[src/rtl/pipe_hazard_ctrl.sv]
// pipe_hazard_ctrl
//   Hazard and stall controller for a simple in-order pipeline. Decides, each
//   cycle, whether the PC and IF/ID register advance, whether IF/ID or ID/EX
//   receive a bubble, and whether the core has halted.
//
//   Sources of stall/flush, in priority order while running:
//     load-use hazard > taken branch > HLT in ID > instruction-memory miss.
//   A miss holds the PC for exactly MISS_LAT cycles, including the cycle the
//   miss is detected. HLT is sticky until reset.
//
// Parameters
//   MISS_LAT     instruction-memory miss penalty in cycles (legal 2..15)
//
// Ports
//   clk          system clock, rising edge
//   rst_n        asynchronous active-low reset
//   ex_mem_read  instruction in EX is a load
//   ex_dst       destination register of the instruction in EX
//   id_src1/2    source registers of the instruction in ID
//   id_use1/2    the matching ID source is actually read
//   branch_taken branch resolved taken in ID this cycle
//   hlt_id       HLT is in ID
//   imem_miss    current fetch missed
//   pc_wen       PC write enable
//   ifid_wen     IF/ID write enable
//   ifid_flush   load NOP into IF/ID instead of the fetched instruction
//   idex_flush   insert a bubble into ID/EX
//   halted       core is halted
//   stall_count  (HAZARD_STALL_CNT_EN only) saturating count of cycles with
//                pc_wen=0 outside HALT
//   state_dbg    current FSM state, for observation only
//
// Optional build macro: HAZARD_STALL_CNT_EN adds the stall_count output.
//
// Handshake note: there is no valid/ready handshake here; every input is a
// same-cycle level and every output is combinational from state and inputs.

module pipe_hazard_ctrl #(
  parameter int MISS_LAT = 4
) (
  input  logic        clk,
  input  logic        rst_n,
  input  logic        ex_mem_read,
  input  logic [3:0]  ex_dst,
  input  logic [3:0]  id_src1,
  input  logic [3:0]  id_src2,
  input  logic        id_use1,
  input  logic        id_use2,
  input  logic        branch_taken,
  input  logic        hlt_id,
  input  logic        imem_miss,
  output logic        pc_wen,
  output logic        ifid_wen,
  output logic        ifid_flush,
  output logic        idex_flush,
  output logic        halted,
`ifdef HAZARD_STALL_CNT_EN
  output logic [15:0] stall_count,
`endif
  output logic [1:0]  state_dbg
);

  localparam logic [1:0] RUN       = 2'b00;
  localparam logic [1:0] MISS_WAIT = 2'b01;
  localparam logic [1:0] HALT      = 2'b10;

  // The detect cycle counts as the first hold cycle, and MISS_WAIT runs for
  // miss_cnt values (MISS_LAT-2) down to 0, giving MISS_LAT-1 more cycles.
  localparam logic [3:0] MISS_LOAD = 4'(MISS_LAT - 2);

  logic [1:0] state;
  logic [1:0] state_nxt;
  logic [3:0] miss_cnt;
  logic [3:0] miss_cnt_nxt;
  logic       lu;

  // Register 0 is hard-wired zero, so a load targeting it never creates a hazard.
  assign lu = ex_mem_read && (ex_dst != 4'd0) &&
              ((id_use1 && (id_src1 == ex_dst)) ||
               (id_use2 && (id_src2 == ex_dst)));

  assign state_dbg = state;

  always_comb begin
    pc_wen       = 1'b1;
    ifid_wen     = 1'b1;
    ifid_flush   = 1'b0;
    idex_flush   = 1'b0;
    halted       = 1'b0;
    state_nxt    = state;
    miss_cnt_nxt = miss_cnt;
    case (state)
      RUN: begin
        if (lu) begin
          // Freeze fetch and decode, bubble EX; other events retry next cycle.
          pc_wen     = 1'b0;
          ifid_wen   = 1'b0;
          idex_flush = 1'b1;
        end else if (branch_taken) begin
          // PC takes the target; the wrong-path fetch (and any miss on it) is dropped.
          ifid_flush = 1'b1;
        end else if (hlt_id) begin
          pc_wen     = 1'b0;
          ifid_flush = 1'b1;
          state_nxt  = HALT;
        end else if (imem_miss) begin
          pc_wen       = 1'b0;
          ifid_flush   = 1'b1;
          state_nxt    = MISS_WAIT;
          miss_cnt_nxt = MISS_LOAD;
        end
      end
      MISS_WAIT: begin
        // ID only sees bubbles here, so hazard/branch/halt inputs are ignored.
        pc_wen     = 1'b0;
        ifid_flush = 1'b1;
        if (miss_cnt == 4'd0) begin
          state_nxt = RUN;
        end else begin
          miss_cnt_nxt = miss_cnt - 4'd1;
        end
      end
      HALT: begin
        pc_wen     = 1'b0;
        ifid_flush = 1'b1;
        halted     = 1'b1;
      end
      default: begin
        state_nxt = RUN;
      end
    endcase
  end

  always_ff @(posedge clk or negedge rst_n) begin
    if (!rst_n) begin
      state    <= RUN;
      miss_cnt <= 4'd0;
    end else begin
      state    <= state_nxt;
      miss_cnt <= miss_cnt_nxt;
    end
  end

`ifdef HAZARD_STALL_CNT_EN
  always_ff @(posedge clk or negedge rst_n) begin
    if (!rst_n) begin
      stall_count <= 16'd0;
    end else if (!pc_wen && (state != HALT) && (stall_count != 16'hFFFF)) begin
      stall_count <= stall_count + 16'd1;
    end
  end
`endif

endmodule

[config.mk]
export PLATFORM = ihp-sg13g2
export DESIGN_NAME = pipe_hazard_ctrl
export DESIGN_NICKNAME = d
export VERILOG_FILES = /design/src/rtl/pipe_hazard_ctrl.sv
export SDC_FILE = /design/constraint.sdc
export NUM_CORES = 1
export LEC_CHECK = 0
export ABC_AREA = 0
export BUFFER_PORTS_ARGS = -buffer_cell sg13g2_buf_2
export CORE_AREA = 22 22 85 88
export CTS_BUF_LIST = sg13g2_buf_4 sg13g2_buf_8
export DETAILED_ROUTE_END_ITERATION = 10
export DIE_AREA = 0 0 107 110
export HOLD_SLACK_MARGIN = 0.08
export PLACE_DENSITY = 0.43
export SETUP_SLACK_MARGIN = 0.15
export SYNTH_ARGS = -nofsm -noshare
export SYNTH_HDL_FRONTEND = slang
export SYNTH_SLANG_ARGS = --single-unit
[constraint.sdc]
create_clock -name clk -period 0.9 [get_ports clk]
set_clock_uncertainty 0.05 [all_clocks]
set_input_delay 0.045 -clock clk [delete_from_list [all_inputs] [get_ports clk]]
set_output_delay 0.045 -clock clk [all_outputs]
set_load 0.05 [all_outputs]
[ihp-sg13g2_excerpts/config.mk]
# Excerpt of ihp-sg13g2/config.mk
# The design's config.mk overrides what is set with ?=.
export DONT_USE_CELLS += \
sg13g2_lgcp_1 \
sg13g2_sighold \
sg13g2_slgcp_1 \
sg13g2_dfrbp_2
export MIN_ROUTING_LAYER    ?= Metal2
export MAX_ROUTING_LAYER    ?= Metal5
[ihp-sg13g2_excerpts/tech.lef]
# Excerpt of ihp-sg13g2/lef/sg13g2_tech.lef
LAYER Metal1
  TYPE ROUTING ;
  DIRECTION HORIZONTAL ;
  PITCH 0.42 ;
  WIDTH 0.16 ;
END Metal1
LAYER Metal2
  TYPE ROUTING ;
  DIRECTION VERTICAL ;
  PITCH 0.48 ;
  WIDTH 0.20 ;
END Metal2
LAYER Metal3
  TYPE ROUTING ;
  DIRECTION HORIZONTAL ;
  PITCH 0.42 ;
  WIDTH 0.20 ;
END Metal3
LAYER Metal4
  TYPE ROUTING ;
  DIRECTION VERTICAL ;
  PITCH 0.48 ;
  WIDTH 0.20 ;
END Metal4
LAYER Metal5
  TYPE ROUTING ;
  DIRECTION HORIZONTAL ;
  PITCH 0.42 ;
  WIDTH 0.20 ;
END Metal5
# Excerpt of ihp-sg13g2/lef/sg13g2_stdcell.lef
SITE CoreSite
  CLASS CORE ;
  SIZE 0.48 BY 3.78 ;
END CoreSite
[ihp-sg13g2_excerpts/setRC.tcl]
# Excerpt of ihp-sg13g2/setRC.tcl
# kohm/um and pF/um, for estimates until the routed wires are extracted.
set_layer_rc -layer Metal2 -resistance 2.53519E-03 -capacitance 1.69121E-04
set_layer_rc -layer Metal3 -resistance 1.54329E-03 -capacitance 1.82832E-04
set_layer_rc -layer Metal4 -resistance 6.31424E-04 -capacitance 1.66454E-04
set_layer_rc -layer Metal5 -resistance 6.84051E-04 -capacitance 8.57431E-05
set_wire_rc -signal -resistance 2.07259E-03 -capacitance 1.73072E-04
set_wire_rc -clock -resistance 2.48603E-03 -capacitance 1.44812E-04
[ihp-sg13g2_excerpts/cells.lib]
/* An excerpt, not the whole library; the values are those that the flow read. It holds, for a
   selection of cell families, the type with the most instances after synthesis of the first run.
   Some cells of the worst setup path after synthesis of the first run are included. Some of that
   path's arcs have their delay table, with only the index points near the path's slews and loads.
   Where several tables fit an arc's edges, the slowest sets its delay; tables that set no delay on
   this path are left out. Everything else is left out. */
/* ihp-sg13g2/lib/sg13g2_stdcell_typ_1p20V_25C.lib */
library (sg13g2_stdcell_typ_1p20V_25C) {
  delay_model : table_lookup;
  capacitive_load_unit (1,pf);
  leakage_power_unit : "1pW";
  time_unit : "1ns";
  voltage_unit : "1V";
  input_threshold_pct_fall : 50;
  input_threshold_pct_rise : 50;
  nom_temperature : 25;
  nom_voltage : 1.2;
  output_threshold_pct_fall : 50;
  output_threshold_pct_rise : 50;
  slew_lower_threshold_pct_fall : 20;
  slew_lower_threshold_pct_rise : 20;
  slew_upper_threshold_pct_fall : 80;
  slew_upper_threshold_pct_rise : 80;
  operating_conditions (sg13g2_stdcell_typ_1p20V_25C) {
    process : 1;
    temperature : 25;
    voltage : 1.2;
  }
  lu_table_template (TIMING_DELAY_7x7ds1) {
    variable_1 : input_net_transition;
    variable_2 : total_output_net_capacitance;
  }
  cell (sg13g2_a21oi_2) {
    area : 14.5152;
    pin (Y) {
      direction : "output";
      function : "!((A1*A2)+B1)";
      timing () {
        related_pin : "B1";
        timing_sense : negative_unate;
        timing_type : combinational;
        when : "(A1 * !A2)";
        cell_rise (TIMING_DELAY_7x7ds1) {
          index_1 ("0.0186, 0.0966, 0.174");
          index_2 ("0.001, 0.0468, 0.078");
          values ( \
            "0.0401992, 0.177198, 0.267732", \
            "0.0660543, 0.212434, 0.303201", \
            "0.0811689, 0.246335, 0.338157" \
          );
        }
      }
    }
    pin (A1) {
      direction : "input";
      capacitance : 0.00581304;
      rise_capacitance : 0.00575811;
      fall_capacitance : 0.00586796;
    }
    pin (A2) {
      direction : "input";
      capacitance : 0.00608028;
      rise_capacitance : 0.00617136;
      fall_capacitance : 0.0059892;
    }
    pin (B1) {
      direction : "input";
      capacitance : 0.00564011;
      rise_capacitance : 0.00578165;
      fall_capacitance : 0.00549856;
    }
  }
  cell (sg13g2_dfrbpq_1) {
    area : 48.9888;
    cell_leakage_power : 510.516;
    pin (Q) {
      direction : "output";
      function : "IQ";
      timing () {
        related_pin : "CLK";
        timing_sense : non_unate;
        timing_type : rising_edge;
        cell_fall (TIMING_DELAY_7x7ds1) {
          index_1 ("0.0186, 0.0966");
          index_2 ("0.0648, 0.108");
          values ( \
            "0.300859, 0.396453", \
            "0.338701, 0.434144" \
          );
        }
      }
    }
    pin (CLK) {
      direction : "input";
      capacitance : 0.00276968;
      rise_capacitance : 0.00296935;
      fall_capacitance : 0.00253673;
    }
    pin (D) {
      direction : "input";
      capacitance : 0.00141962;
      rise_capacitance : 0.00140953;
      fall_capacitance : 0.00142972;
    }
    pin (RESET_B) {
      direction : "input";
      capacitance : 0.00508666;
      rise_capacitance : 0.00509659;
      fall_capacitance : 0.00507838;
    }
    ff (IQ,IQN) {
      clear : "RESET_B'";
      clocked_on : "CLK";
      next_state : "D";
    }
  }
  cell (sg13g2_inv_1) {
    area : 5.4432;
    cell_leakage_power : 63.0032;
    pin (Y) {
      direction : "output";
      function : "!(A)";
      timing () {
        related_pin : "A";
        timing_sense : negative_unate;
        timing_type : combinational;
        cell_fall (TIMING_DELAY_7x7ds1) {
          index_1 ("0.0966, 0.174");
          index_2 ("0.001, 0.0234, 0.039");
          values ( \
            "0.0396842, 0.11785, 0.155482", \
            "0.0504068, 0.151895, 0.196172" \
          );
        }
      }
    }
    pin (A) {
      direction : "input";
      capacitance : 0.00286745;
      rise_capacitance : 0.0029192;
      fall_capacitance : 0.00281571;
    }
  }
  cell (sg13g2_inv_2) {
    area : 7.2576;
    pin (Y) {
      direction : "output";
      function : "!(A)";
      timing () {
        related_pin : "A";
        timing_sense : negative_unate;
        timing_type : combinational;
        cell_fall (TIMING_DELAY_7x7ds1) {
          index_1 ("0.174, 0.3294");
          index_2 ("0.001, 0.0468, 0.078");
          values ( \
            "0.0429622, 0.15119, 0.195612", \
            "0.0539328, 0.201876, 0.259013" \
          );
        }
      }
    }
    pin (A) {
      direction : "input";
      capacitance : 0.00567488;
      rise_capacitance : 0.0057764;
      fall_capacitance : 0.00557335;
    }
  }
  cell (sg13g2_nor2_1) {
    area : 7.2576;
    pin (Y) {
      direction : "output";
      function : "!(A+B)";
      timing () {
        related_pin : "A";
        timing_sense : negative_unate;
        timing_type : combinational;
        cell_rise (TIMING_DELAY_7x7ds1) {
          index_1 ("0.174, 0.3294");
          index_2 ("0.001, 0.0234");
          values ( \
            "0.078468, 0.231196", \
            "0.0942048, 0.278964" \
          );
        }
      }
    }
    pin (A) {
      direction : "input";
      capacitance : 0.00304068;
      rise_capacitance : 0.00301218;
      fall_capacitance : 0.00306918;
    }
    pin (B) {
      direction : "input";
      capacitance : 0.00291906;
      rise_capacitance : 0.00299277;
      fall_capacitance : 0.00284534;
    }
  }
  cell (sg13g2_nor2b_1) {
    area : 9.072;
    cell_leakage_power : 130.258;
    pin (Y) {
      direction : "output";
      function : "!(A+!B_N)";
    }
    pin (A) {
      direction : "input";
      capacitance : 0.00292348;
      rise_capacitance : 0.00299738;
      fall_capacitance : 0.00284958;
    }
    pin (B_N) {
      direction : "input";
      capacitance : 0.00226593;
      rise_capacitance : 0.00229613;
      fall_capacitance : 0.00223574;
    }
  }
  cell (sg13g2_o21ai_1) {
    area : 9.072;
    cell_leakage_power : 126.64;
    pin (Y) {
      direction : "output";
      function : "!((A1+A2)*B1)";
      timing () {
        related_pin : "A2";
        timing_sense : negative_unate;
        timing_type : combinational;
        cell_rise (TIMING_DELAY_7x7ds1) {
          index_1 ("0.0966, 0.174");
          index_2 ("0.001, 0.0234");
          values ( \
            "0.0878974, 0.251992", \
            "0.108542, 0.286795" \
          );
        }
      }
    }
    pin (A1) {
      direction : "input";
      capacitance : 0.00337155;
      rise_capacitance : 0.00346418;
      fall_capacitance : 0.00327892;
    }
    pin (A2) {
      direction : "input";
      capacitance : 0.0033406;
      rise_capacitance : 0.00352754;
      fall_capacitance : 0.00315366;
    }
    pin (B1) {
      direction : "input";
      capacitance : 0.00320963;
      rise_capacitance : 0.00329962;
      fall_capacitance : 0.00311964;
    }
  }
  cell (sg13g2_xor2_1) {
    area : 14.5152;
    cell_leakage_power : 184.817;
    pin (X) {
      direction : "output";
      function : "(A^B)";
    }
    pin (A) {
      direction : "input";
      capacitance : 0.00574527;
      rise_capacitance : 0.00581365;
      fall_capacitance : 0.00567688;
    }
    pin (B) {
      direction : "input";
      capacitance : 0.00513561;
      rise_capacitance : 0.00521677;
      fall_capacitance : 0.00505445;
    }
  }
}
Use of the excerpt's cells after synthesis of the first run
Instances and area
  o21ai_1: count 9, total area 81.6 um^2
  nor2b_1: count 7, total area 63.5 um^2
  nor2_1: count 7, total area 50.8 um^2
  inv_1: count 7, total area 38.1 um^2
  dfrbpq_1: count 6, total area 293.9 um^2
  xor2_1: count 4, total area 58.1 um^2
  a21oi_2: count 1, total area 14.5 um^2
  inv_2: count 1, total area 7.3 um^2
  types not in the excerpt (13): count 26, total area 272.1 um^2
  total: count 68, total area 879.9 um^2

Cell delays on the worst setup path before layout of the first run
No wires, ideal clock.
Launch
  kind: register to register
  launch clock arrival: 0.0000 ns
Arc by arc
  dfrbpq_1: arc CLK to Q, edges rise to fall, input slew 0.0000 ns, load 0.0670 pF, arc delay 0.2966 ns
  nor2_1: arc A to Y, edges fall to rise, input slew 0.2085 ns, load 0.0123 pF, arc delay 0.1623 ns
  inv_1: arc A to Y, edges rise to fall, input slew 0.1431 ns, load 0.0055 pF, arc delay 0.0646 ns
  a21oi_2: arc B1 to Y, edges fall to rise, input slew 0.0455 ns, load 0.0647 pF, arc delay 0.2414 ns
  inv_2: arc A to Y, edges rise to fall, input slew 0.2930 ns, load 0.0562 pF, arc delay 0.2063 ns
  o21ai_1: arc A2 to Y, edges fall to rise, input slew 0.1491 ns, load 0.0014 pF, arc delay 0.1051 ns
At the end point
  data arrival time: 1.0765 ns
  required time: 0.7173 ns
  setup slack: -0.3592 ns

==> results of run 1 <==
-- layout make-up --
class,count,area share
Multi-Input combinational cell,54,0.333
Inverter,8,0.0322
Clock inverter,1,0.00302
Timing Repair Buffer,59,0.442
Clock buffer,3,0.0242
Sequential cell,6,0.165
-- flip-flops by register name (all words and copies together) (netlist names) --
signal and flops:
state_dbg 2, miss_cnt 4
-- power groups by stage --
stage / sequential, mW / clock [mW] / combinational [mW]
3_5_place_dp: 0.452 / 0 / 0.190
4_1_cts: 0.453 / 0.196 / 0.223
2_1_floorplan: 0.461 / 0 / 0.104
3_3_place_gp: 0.454 / 0 / 0.195
5_1_grt: 0.456 / 0.214 / 0.256
6_report: 0.453 / 0.194 / 0.233
-- worst max-delay path by stage --
stage | slack [ps] | endpoint | from | cells after the start
after floorplan | -220 | miss_cnt[0]$_DFFE_PN0P_ | ex_dst[1] | 6
after global placement | -100 | ifid_flush | ex_dst[3] | 7
after detailed placement | -120 | ifid_flush | ex_dst[0] | 7
after CTS | -50 | ifid_flush | id_src2[1] | 8
after global routing | -110 | miss_cnt[3]$_DFFE_PN0P_ | state_dbg[1]$_DFFE_PN0P_ | 6
final | -60 | ifid_flush | state_dbg[0]$_DFFE_PN0P_ | 7
-- synthesized netlist by cell type --
cell	number
o21ai_1	9
nand2b_1	3
nor2_1	7
inv_2	1
nand2_1	4
nor4_2	1
nand3_1	2
inv_1	7
xor2_1	4
a22oi_1	2
dfrbpq_1	6
a21oi_2	1
nor2b_1	7
a21oi_1	2
a21o_1	1
xnor2_1	1
nand3b_1	1
a221oi_1	1
nand4_1	3
nor3_1	3
nor4_1	2
-- routing by layer --
layer | routed length [um] | track usage
Metal5 | 0 | 0
Metal4 | 48 | 0
Metal3 | 1210 | 0.0541
Metal2 | 1490 | 0.0813
-- tightest hold or removal path, delay by kind of cell --
kind	cells	cell delay, ps
AND/OR/NAND/NOR	1	80
AO/OA/AOI/OAI	1	50
buffers and inverters	2	150
-- kinds of logic after synthesis --
logic type,share of synthesized area
AND/OR/NAND/NOR,0.346
XOR/XNOR,0.0825
AO/OA/AOI/OAI,0.185
flip-flops,0.334
buffers and inverters,0.0516
-- repair_timing --
item                                   4_1_cts  5_1_grt
resized for setup                           31       15
hold buffers                                 3        0
endpoints found under the hold margin        7        0
setup buffers                               15        2
pin swaps                                   11        9
setup endpoints to repair                   10       13
==> impl_metrics.toml, run 1 <==
[setup_path]
critPathSlowestCell = "dfrbpq_2"
path_buf_inv = 4
end_kind = "primary output"
cpPeakStageDelay_ps = 190
critPathArrivalTime_ps = 860
crit_required_ps = 810
worstRegToRegCells = 6
critPathLaunchType = "register"
cp_max_fo = 3
worst-setup-path-type = "register to primary output"
reg2reg_slack_ps = -40
crit_family = "buffers and inverters"
path_cells = "nor2_2 > buf_2 > inv_2 > a21oi_2 > buf_2 > nor2_2 > buf_8"
reg2reg_to = "miss_cnt[3]$_DFFE_PN0P_"
r2r_start = "state_dbg[1]$_DFFE_PN0P_"

[cells_and_area]
area_growth_pct = 105
multi_input_area_um2 = 601
fin_cells = 131
final_cell_mix = "buf_2 (22), buf_1 (19), buf_8 (11)"
fin_area_um2 = 1800
regArea_um2 = 298
num-fill-cells = 262
finalCoreUtilization = 0.446
fin_nets = 152
final_common_cell = "buf_2"
drive_gt1_frac = 0.443
num_antenna_cells = 0

[power]
p_per_area_nw_per_um2 = 488
p_sw_mw = 0.193
ir_drop_uv = 1460
seq_power_share = 0.515
p_leak_nw = 155
sw_frac_of_total = 0.219
p_comb_frac = 0.265
clockPowerShare = 0.221
p_total_mw = 0.880
p_int_mw = 0.687

[timing]
max_freq_mhz = 1050
setup_tns_ps = -205
maxSlewViolCount = 0
setup_viol_count_final = 7
min_period_ps = 957
period_share = 1.06
maxSlewHeadroom = 0.937
drv_fanout = 0
final.setup.worst_slack_ps = -56.6
finalHoldViolations = 0
rsz0062_at_grt = "yes"
holdWs_ps = 149
tightest_slew_ps = 159

[cts]
cts_max_level = 1
clockRootBuffer = "buf_4"
cts_buffers = 3
cts.sinks = 6
cts.path.max_buffers = 2
cts_tree = "done"
clk_latency_ps = 160
clk_pin_slew_ps = 30

[min_path]
hold_end = "state_dbg[0]$_DFFE_PN0P_"
hold_path.class = "primary input to register"
holdPathStages = 4
min-delay-start = "imem_miss"

[route]
drt_iter0_drc = 29
drtPass1Iterations = 4
viasPerCell = 4.85
wl_per_cell_um = 21.0
drc = 0
routed_wl_mm = 2.75
drtAntennaViolNets = 0
vias = 635

[yosys]
syn_area_per_cell_um2 = 12.9
synth_nets = 88
netlist_top_cells_area = "dfrbpq_1 (33%), o21ai_1 (9.3%), nor2b_1 (7.2%)"
syn-instance-count = 68
ys_ff_latch = 6
synth_top_area_share = 0.334
yosys_warnings = 1
ys_seq_area_frac = 0.334
synth_area_um2 = 880
synth_top_cell_by_area = "dfrbpq_1"
ys_types = 21

[grt]
grt_overflow = 0
grt_max_degree = 8
grt_pass1_wl_mm = 4.11
grt_usage = 0.0332
grt_pass1_vias = 657
antenna_found_initial = 0

[die]
coreArea_um2 = 4040
num_io_pins = 27
die_area_um2 = 11800
die_y_um = 110
rows = 17
die_w_um = 107
start_util = 0.218
tap_cells = 0

[placed_design]
dp_hpwl_mm = 2.02
dp.cells = 107
pre_cts_ws_ps = -117
place_area_um2 = 1220
gp_congestion = 0.567
io_buffer_count = 26

[flow_run]
maxCapViolCount = 0

[status]
run_status = "finished with violations"
violations = "negative setup slack"
Power figures use the tool's default switching activity.
==> run 2: changes to the inputs <==
--- a/config.mk
+++ b/config.mk
@@ -12,7 +12,7 @@
 export DETAILED_ROUTE_END_ITERATION = 10
 export DIE_AREA = 0 0 107 110
 export HOLD_SLACK_MARGIN = 0.08
-export PLACE_DENSITY = 0.43
+export PLACE_DENSITY = 0.41
 export SETUP_SLACK_MARGIN = 0.15
 export SYNTH_ARGS = -nofsm -noshare
 export SYNTH_HDL_FRONTEND = slang
==> run 2 against run 1 <==
  * The flow still finishes with violations (negative setup slack)
  * Clock power down 5%
  * Combinational power down 4%
  * Wire length down 5.9%
  * Largest power group unchanged
  * Largest cell class unchanged
==> impl_metrics.toml, run 2 (synthesis results as in run 1) <==
[setup_path]
cp_max_fo = 5
critPathLaunchType = "primary input"
end_kind = "primary output"
critPathArrivalTime_ps = 850
crit_required_ps = 810
worst-setup-path-type = "primary input to primary output"

[cts]
cts_tree = "done"
cts_buffers = 3
cts.path.max_buffers = 2
cts_max_level = 1
clockRootBuffer = "buf_4"
cts.sinks = 6
clk_latency_ps = 160
clk_pin_slew_ps = 30

[grt]
grt_pass1_wl_mm = 3.98
antenna_found_initial = 0
grt_usage = 0.0309
grt_max_degree = 8
grt_pass1_vias = 684
grt_overflow = 0

[power]
p_total_mw = 0.870
p_leak_nw = 160
p_per_area_nw_per_um2 = 515
ir_drop_uv = 1760

[cells_and_area]
num_antenna_cells = 0
final_common_cell = "buf_2"
drive_gt1_frac = 0.435
largest_reg_flops = 4
area_growth_pct = 92.0
finalCoreUtilization = 0.418
regMostFlops = "miss_cnt"
fin_nets = 145
final_cell_mix = "buf_2 (21), buf_1 (15), o21ai_1 (9)"

[status]
violations = "negative setup slack"
run_status = "finished with violations"

[route]
wl_per_cell_um = 20.8
routed_wl_mm = 2.59
drtPass1Iterations = 4
viasPerCell = 5.00
drtAntennaViolNets = 0
drc = 0
vias = 620
drt_iter0_drc = 19

[flow_run]
maxCapViolCount = 0

[timing]
holdWs_ps = 92.9
max_freq_mhz = 1060
finalHoldViolations = 0
rsz0062_at_grt = "yes"
setup_tns_ps = -147
maxSlewHeadroom = 0.934
setup_viol_count_final = 6
min_period_ps = 947
tightest_slew_ps = 166
final.setup.worst_slack_ps = -46.8
drv_fanout = 0
period_share = 1.05
maxSlewViolCount = 0

[die]
die_w_um = 107
num_io_pins = 27
coreArea_um2 = 4040
rows = 17
die_y_um = 110
tap_cells = 0
die_area_um2 = 11800
start_util = 0.218

[min_path]
hold_path.class = "primary input to register"

[placed_design]
gp_congestion = 0.563
dp_hpwl_mm = 2.08
pre_cts_ws_ps = -148
io_buffer_count = 26
==> run 2: cell count changes in the layout (fill, tap and decap cells not counted) <==
cell,before,now
buf_1,19,15
buf_8,11,8
buf_4,4,6
buf_2,22,21
dlygate4sd3_1,3,2
inv_4,0,1
inv_8,1,0
nand2b_1,2,3
nand2b_2,1,0
nor2b_1,3,4
nor2b_2,4,3
==> run 2: critical path, cell delays in order <==
cell     delay (ps)
buf_8            60
nor2b_2          80
nor4_2          130
nand4_1         120
buf_2           110
a21oi_2          70
buf_8           100
nor2_2           40
buf_8            90
==> run 2: layout make-up <==
cell class	count	area [um2]
repair buffers	52	700
multi-input cells	54	591
clock buffers	3	43.5
inverters	8	50.8
clock inverters	1	5.44
fillers	267	2350
flip-flops and latches	6	298
==> run 2: power by group <==
part	total (mW)	internal [mW]	switching (mW)
registers	0.462	0.426	0.0364
clock network	0.184	0.125	0.0593
logic	0.224	0.131	0.0931
==> run 2: path summary, 6_finish.rpt <==
kind / start / end / slack, ps / depth (start not counted)
worst max-delay path: ex_dst[2] / ifid_flush / -50 / 9
worst min-delay path: branch_taken / state_dbg[1]$_DFFE_PN0P_ / 90 / 4
worst max register to register: state_dbg[0]$_DFFE_PN0P_ / miss_cnt[1]$_DFFE_PN0P_ / -20 / 6
worst min register to register: miss_cnt[3]$_DFFE_PN0P_ / miss_cnt[3]$_DFFE_PN0P_ / 270 / 2
max in group asynchronous: rst_n / miss_cnt[1]$_DFFE_PN0P_ / 350 / 2
min in group asynchronous: rst_n / miss_cnt[0]$_DFFE_PN0P_ / 430 / 2
==> run 2: timing repair <==
action                     CTS  global route
hold endpoints to repair     7             0
setup buffers               12             1
resized for setup           24            11
setup endpoints to repair   11            13
pin swaps                   15             9
hold buffers                 2             0
==> run 2: stage by stage <==
| step | cells | instance area (um2) |
|---|---|---|
| global placement | 105 | 1210 |
| CTS | 123 | 1620 |
| global route | 124 | 1690 |
| floorplan | 68 | 894 |
| finish | 124 | 1690 |
| detailed placement | 105 | 1210 |
==> run 2: metal layers <==
layer   wire, um  up-vias  track usage
Metal1         -      354            -
Metal2      1360      264       0.0731
Metal3      1220        2       0.0525
Metal4         5        0            0
Metal5         0        -            0
==> run 3: changes to the inputs <==
--- a/config.mk
+++ b/config.mk
@@ -12,7 +12,7 @@
 export DETAILED_ROUTE_END_ITERATION = 10
 export DIE_AREA = 0 0 107 110
 export HOLD_SLACK_MARGIN = 0.08
-export PLACE_DENSITY = 0.41
+export PLACE_DENSITY = 0.39
 export SETUP_SLACK_MARGIN = 0.15
 export SYNTH_ARGS = -nofsm -noshare
 export SYNTH_HDL_FRONTEND = slang
==> constraint.sdc (replaced) <==
create_clock -name clk -period 1 [get_ports clk]
set_clock_uncertainty 0.05 [all_clocks]
set_input_delay 0.05 -clock clk [delete_from_list [all_inputs] [get_ports clk]]
set_output_delay 0.05 -clock clk [all_outputs]
set_load 0.05 [all_outputs]
==> run 3 against run 2 <==
  * The run now ends clean
  * Sequential share of layout area is 0.55 points lower
  * Die area did not move
  * Combinational power down 22%
  * Final cell count up 0.81%
  * Non-clock buffer count increased by 1
  * Final area up 3.2%
  * Worst setup slack better by 100 ps
  * Register-to-register slack gained 120 ps
  * Utilization grew 1.3 points
  * Critical path type is now register to primary output
  * Largest power group unchanged
  * Highest routed layer unchanged
==> impl_metrics.toml, run 3 (synthesis results as in run 1) <==
[setup_path]
path_buf_inv = 4
end_kind = "primary output"
worstRegToRegCells = 6
reg2reg_slack_ps = 100
critPathArrivalTime_ps = 840
path_cells = "nor2_2 > buf_2 > inv_2 > a21oi_2 > buf_8 > nor2_2 > buf_8"
r2r_start = "state_dbg[1]$_DFFE_PN0P_"
worst-setup-path-type = "register to primary output"
critPathLaunchType = "register"
crit_family = "buffers and inverters"
reg2reg_to = "miss_cnt[2]$_DFFE_PN0P_"
critPathSlowestCell = "dfrbpq_2"
crit_required_ps = 900
cpPeakStageDelay_ps = 190
cp_max_fo = 4

[placed_design]
io_buffer_count = 26
gp_congestion = 0.544
dp.cells = 101
pre_cts_ws_ps = -62.8
dp_hpwl_mm = 2.05

[die]
rows = 17
num_io_pins = 27
start_util = 0.218
coreArea_um2 = 4040
die_area_um2 = 11800
die_w_um = 107
tap_cells = 0
die_y_um = 110

[power]
sw_frac_of_total = 0.219
ir_drop_uv = 1780
p_sw_mw = 0.170
seq_power_share = 0.549
p_per_area_nw_per_um2 = 445
p_comb_frac = 0.225
clockPowerShare = 0.225
p_int_mw = 0.606
p_leak_nw = 154

[grt]
grt_overflow = 0
grt_usage = 0.0332
antenna_found_initial = 0
grt_pass1_vias = 684
grt_max_degree = 8
grt_pass1_wl_mm = 4.13

[route]
routed_wl_mm = 2.71
wl_per_cell_um = 21.7
viasPerCell = 4.90
drtAntennaViolNets = 0
vias = 613
drc = 0
drt_iter0_drc = 16
drtPass1Iterations = 3

[cells_and_area]
regMostFlops = "miss_cnt"
area_growth_pct = 98.1
final_cell_mix = "buf_1 (18), buf_2 (17), buf_8 (11)"
final_common_cell = "buf_1"
drive_gt1_frac = 0.424
fin_nets = 146
num_antenna_cells = 0
largest_reg_flops = 4
fin_cells = 125

[timing]
min_period_ps = 943
max_freq_mhz = 1060
drv_fanout = 0
rsz0062_at_grt = "yes"
maxSlewHeadroom = 0.940
period_share = 0.943
finalHoldViolations = 0
setup_tns_ps = 0
maxSlewViolCount = 0
final.setup.worst_slack_ps = 56.6
tightest_slew_ps = 150
setup_viol_count_final = 0

[cts]
cts.path.max_buffers = 2
cts_tree = "done"
clockRootBuffer = "buf_4"
cts_max_level = 1
cts_buffers = 3
cts.sinks = 6
clk_latency_ps = 160
clk_pin_slew_ps = 30

[status]
run_status = "finished clean"

[flow_run]
maxCapViolCount = 0

[min_path]
hold_path.class = "primary input to asynchronous set/reset pin"
[run 3: cell count changes in the layout (fill, tap and decap cells not counted)]
| cell | change |
|---|---|
| buf_2 | -4 |
| buf_1 | +3 |
| buf_8 | +3 |
| buf_4 | -1 |
| inv_4 | -1 |
| inv_8 | +1 |
| nand2_1 | +1 |
| nand2_2 | -1 |
| nand2b_1 | -1 |
| nand2b_2 | +1 |
| nor2b_1 | -1 |
| nor2b_2 | +1 |
[run 3: worst reg2reg max path: cells and delay by family (launching register included)]
kind / cells / stage delay, ps
buf+inv: 1 / 80
simple gates: 3 / 340
flops: 1 / 200
compound gates: 2 / 130
[run 3: worst max path at each step]
stage	start	end	slack, ps	depth (start not counted)
finish	state_dbg[0]$_DFFE_PN0P_	ifid_flush	60	7
global placement	ex_dst[3]	ifid_flush	-70	7
floorplan	ex_dst[1]	miss_cnt[0]$_DFFE_PN0P_	-130	6
global route	state_dbg[0]$_DFFE_PN0P_	ifid_flush	-8	6
CTS	id_src2[3]	ifid_flush	30	8
detailed placement	ex_dst[3]	ifid_flush	-60	7
[run 3: routing by layer]
| layer | GRT usage | wire [um] | part of all wire |
|---|---|---|---|
| Metal4 | 0 | 24 | 0.0089 |
| Metal3 | 0.0573 | 1230 | 0.45 |
| Metal2 | 0.0772 | 1450 | 0.54 |
| Metal5 | 0 | 0 | 0 |
[run 3: area by class of cell]
class / count / area, um2
Clock buffer: 3 / 43.5
Clock inverter: 1 / 5.44
Fill cell: 275 / 2300
Inverter: 8 / 58.1
Multi-Input combinational cell: 54 / 597
Sequential cell: 6 / 298
Timing Repair Buffer: 53 / 742
[run 3: metrics by stage]
stage	hold WS (ps)	power (mW)	area, um2	utilization
finish	80.2	0.776	1740	0.432
global route	84.2	0.819	1740	0.432
CTS	80.9	0.772	1590	0.392
detailed placement	211	0.566	1180	0.292
global placement	213	0.570	1180	0.292
floorplan	97.0	0.509	894	-
[run 3: power groups by stage]
stage | combinational (mW) | clock, mW | sequential, mW
after floorplan | 0.0939 | 0 | 0.415
after global placement | 0.144 | 0 | 0.426
after detailed placement | 0.141 | 0 | 0.425
after CTS | 0.168 | 0.179 | 0.425
after global routing | 0.194 | 0.190 | 0.435
final | 0.175 | 0.175 | 0.426
[run 3: repair_timing]
item                                    in CTS  in global routing
setup buffers                               10                  8
endpoints found under the hold margin        1                  0
endpoints found under the setup margin       8                 11
hold buffers                                 2                  0
gates resized for setup                     24                 12
pin swaps                                    9                  9
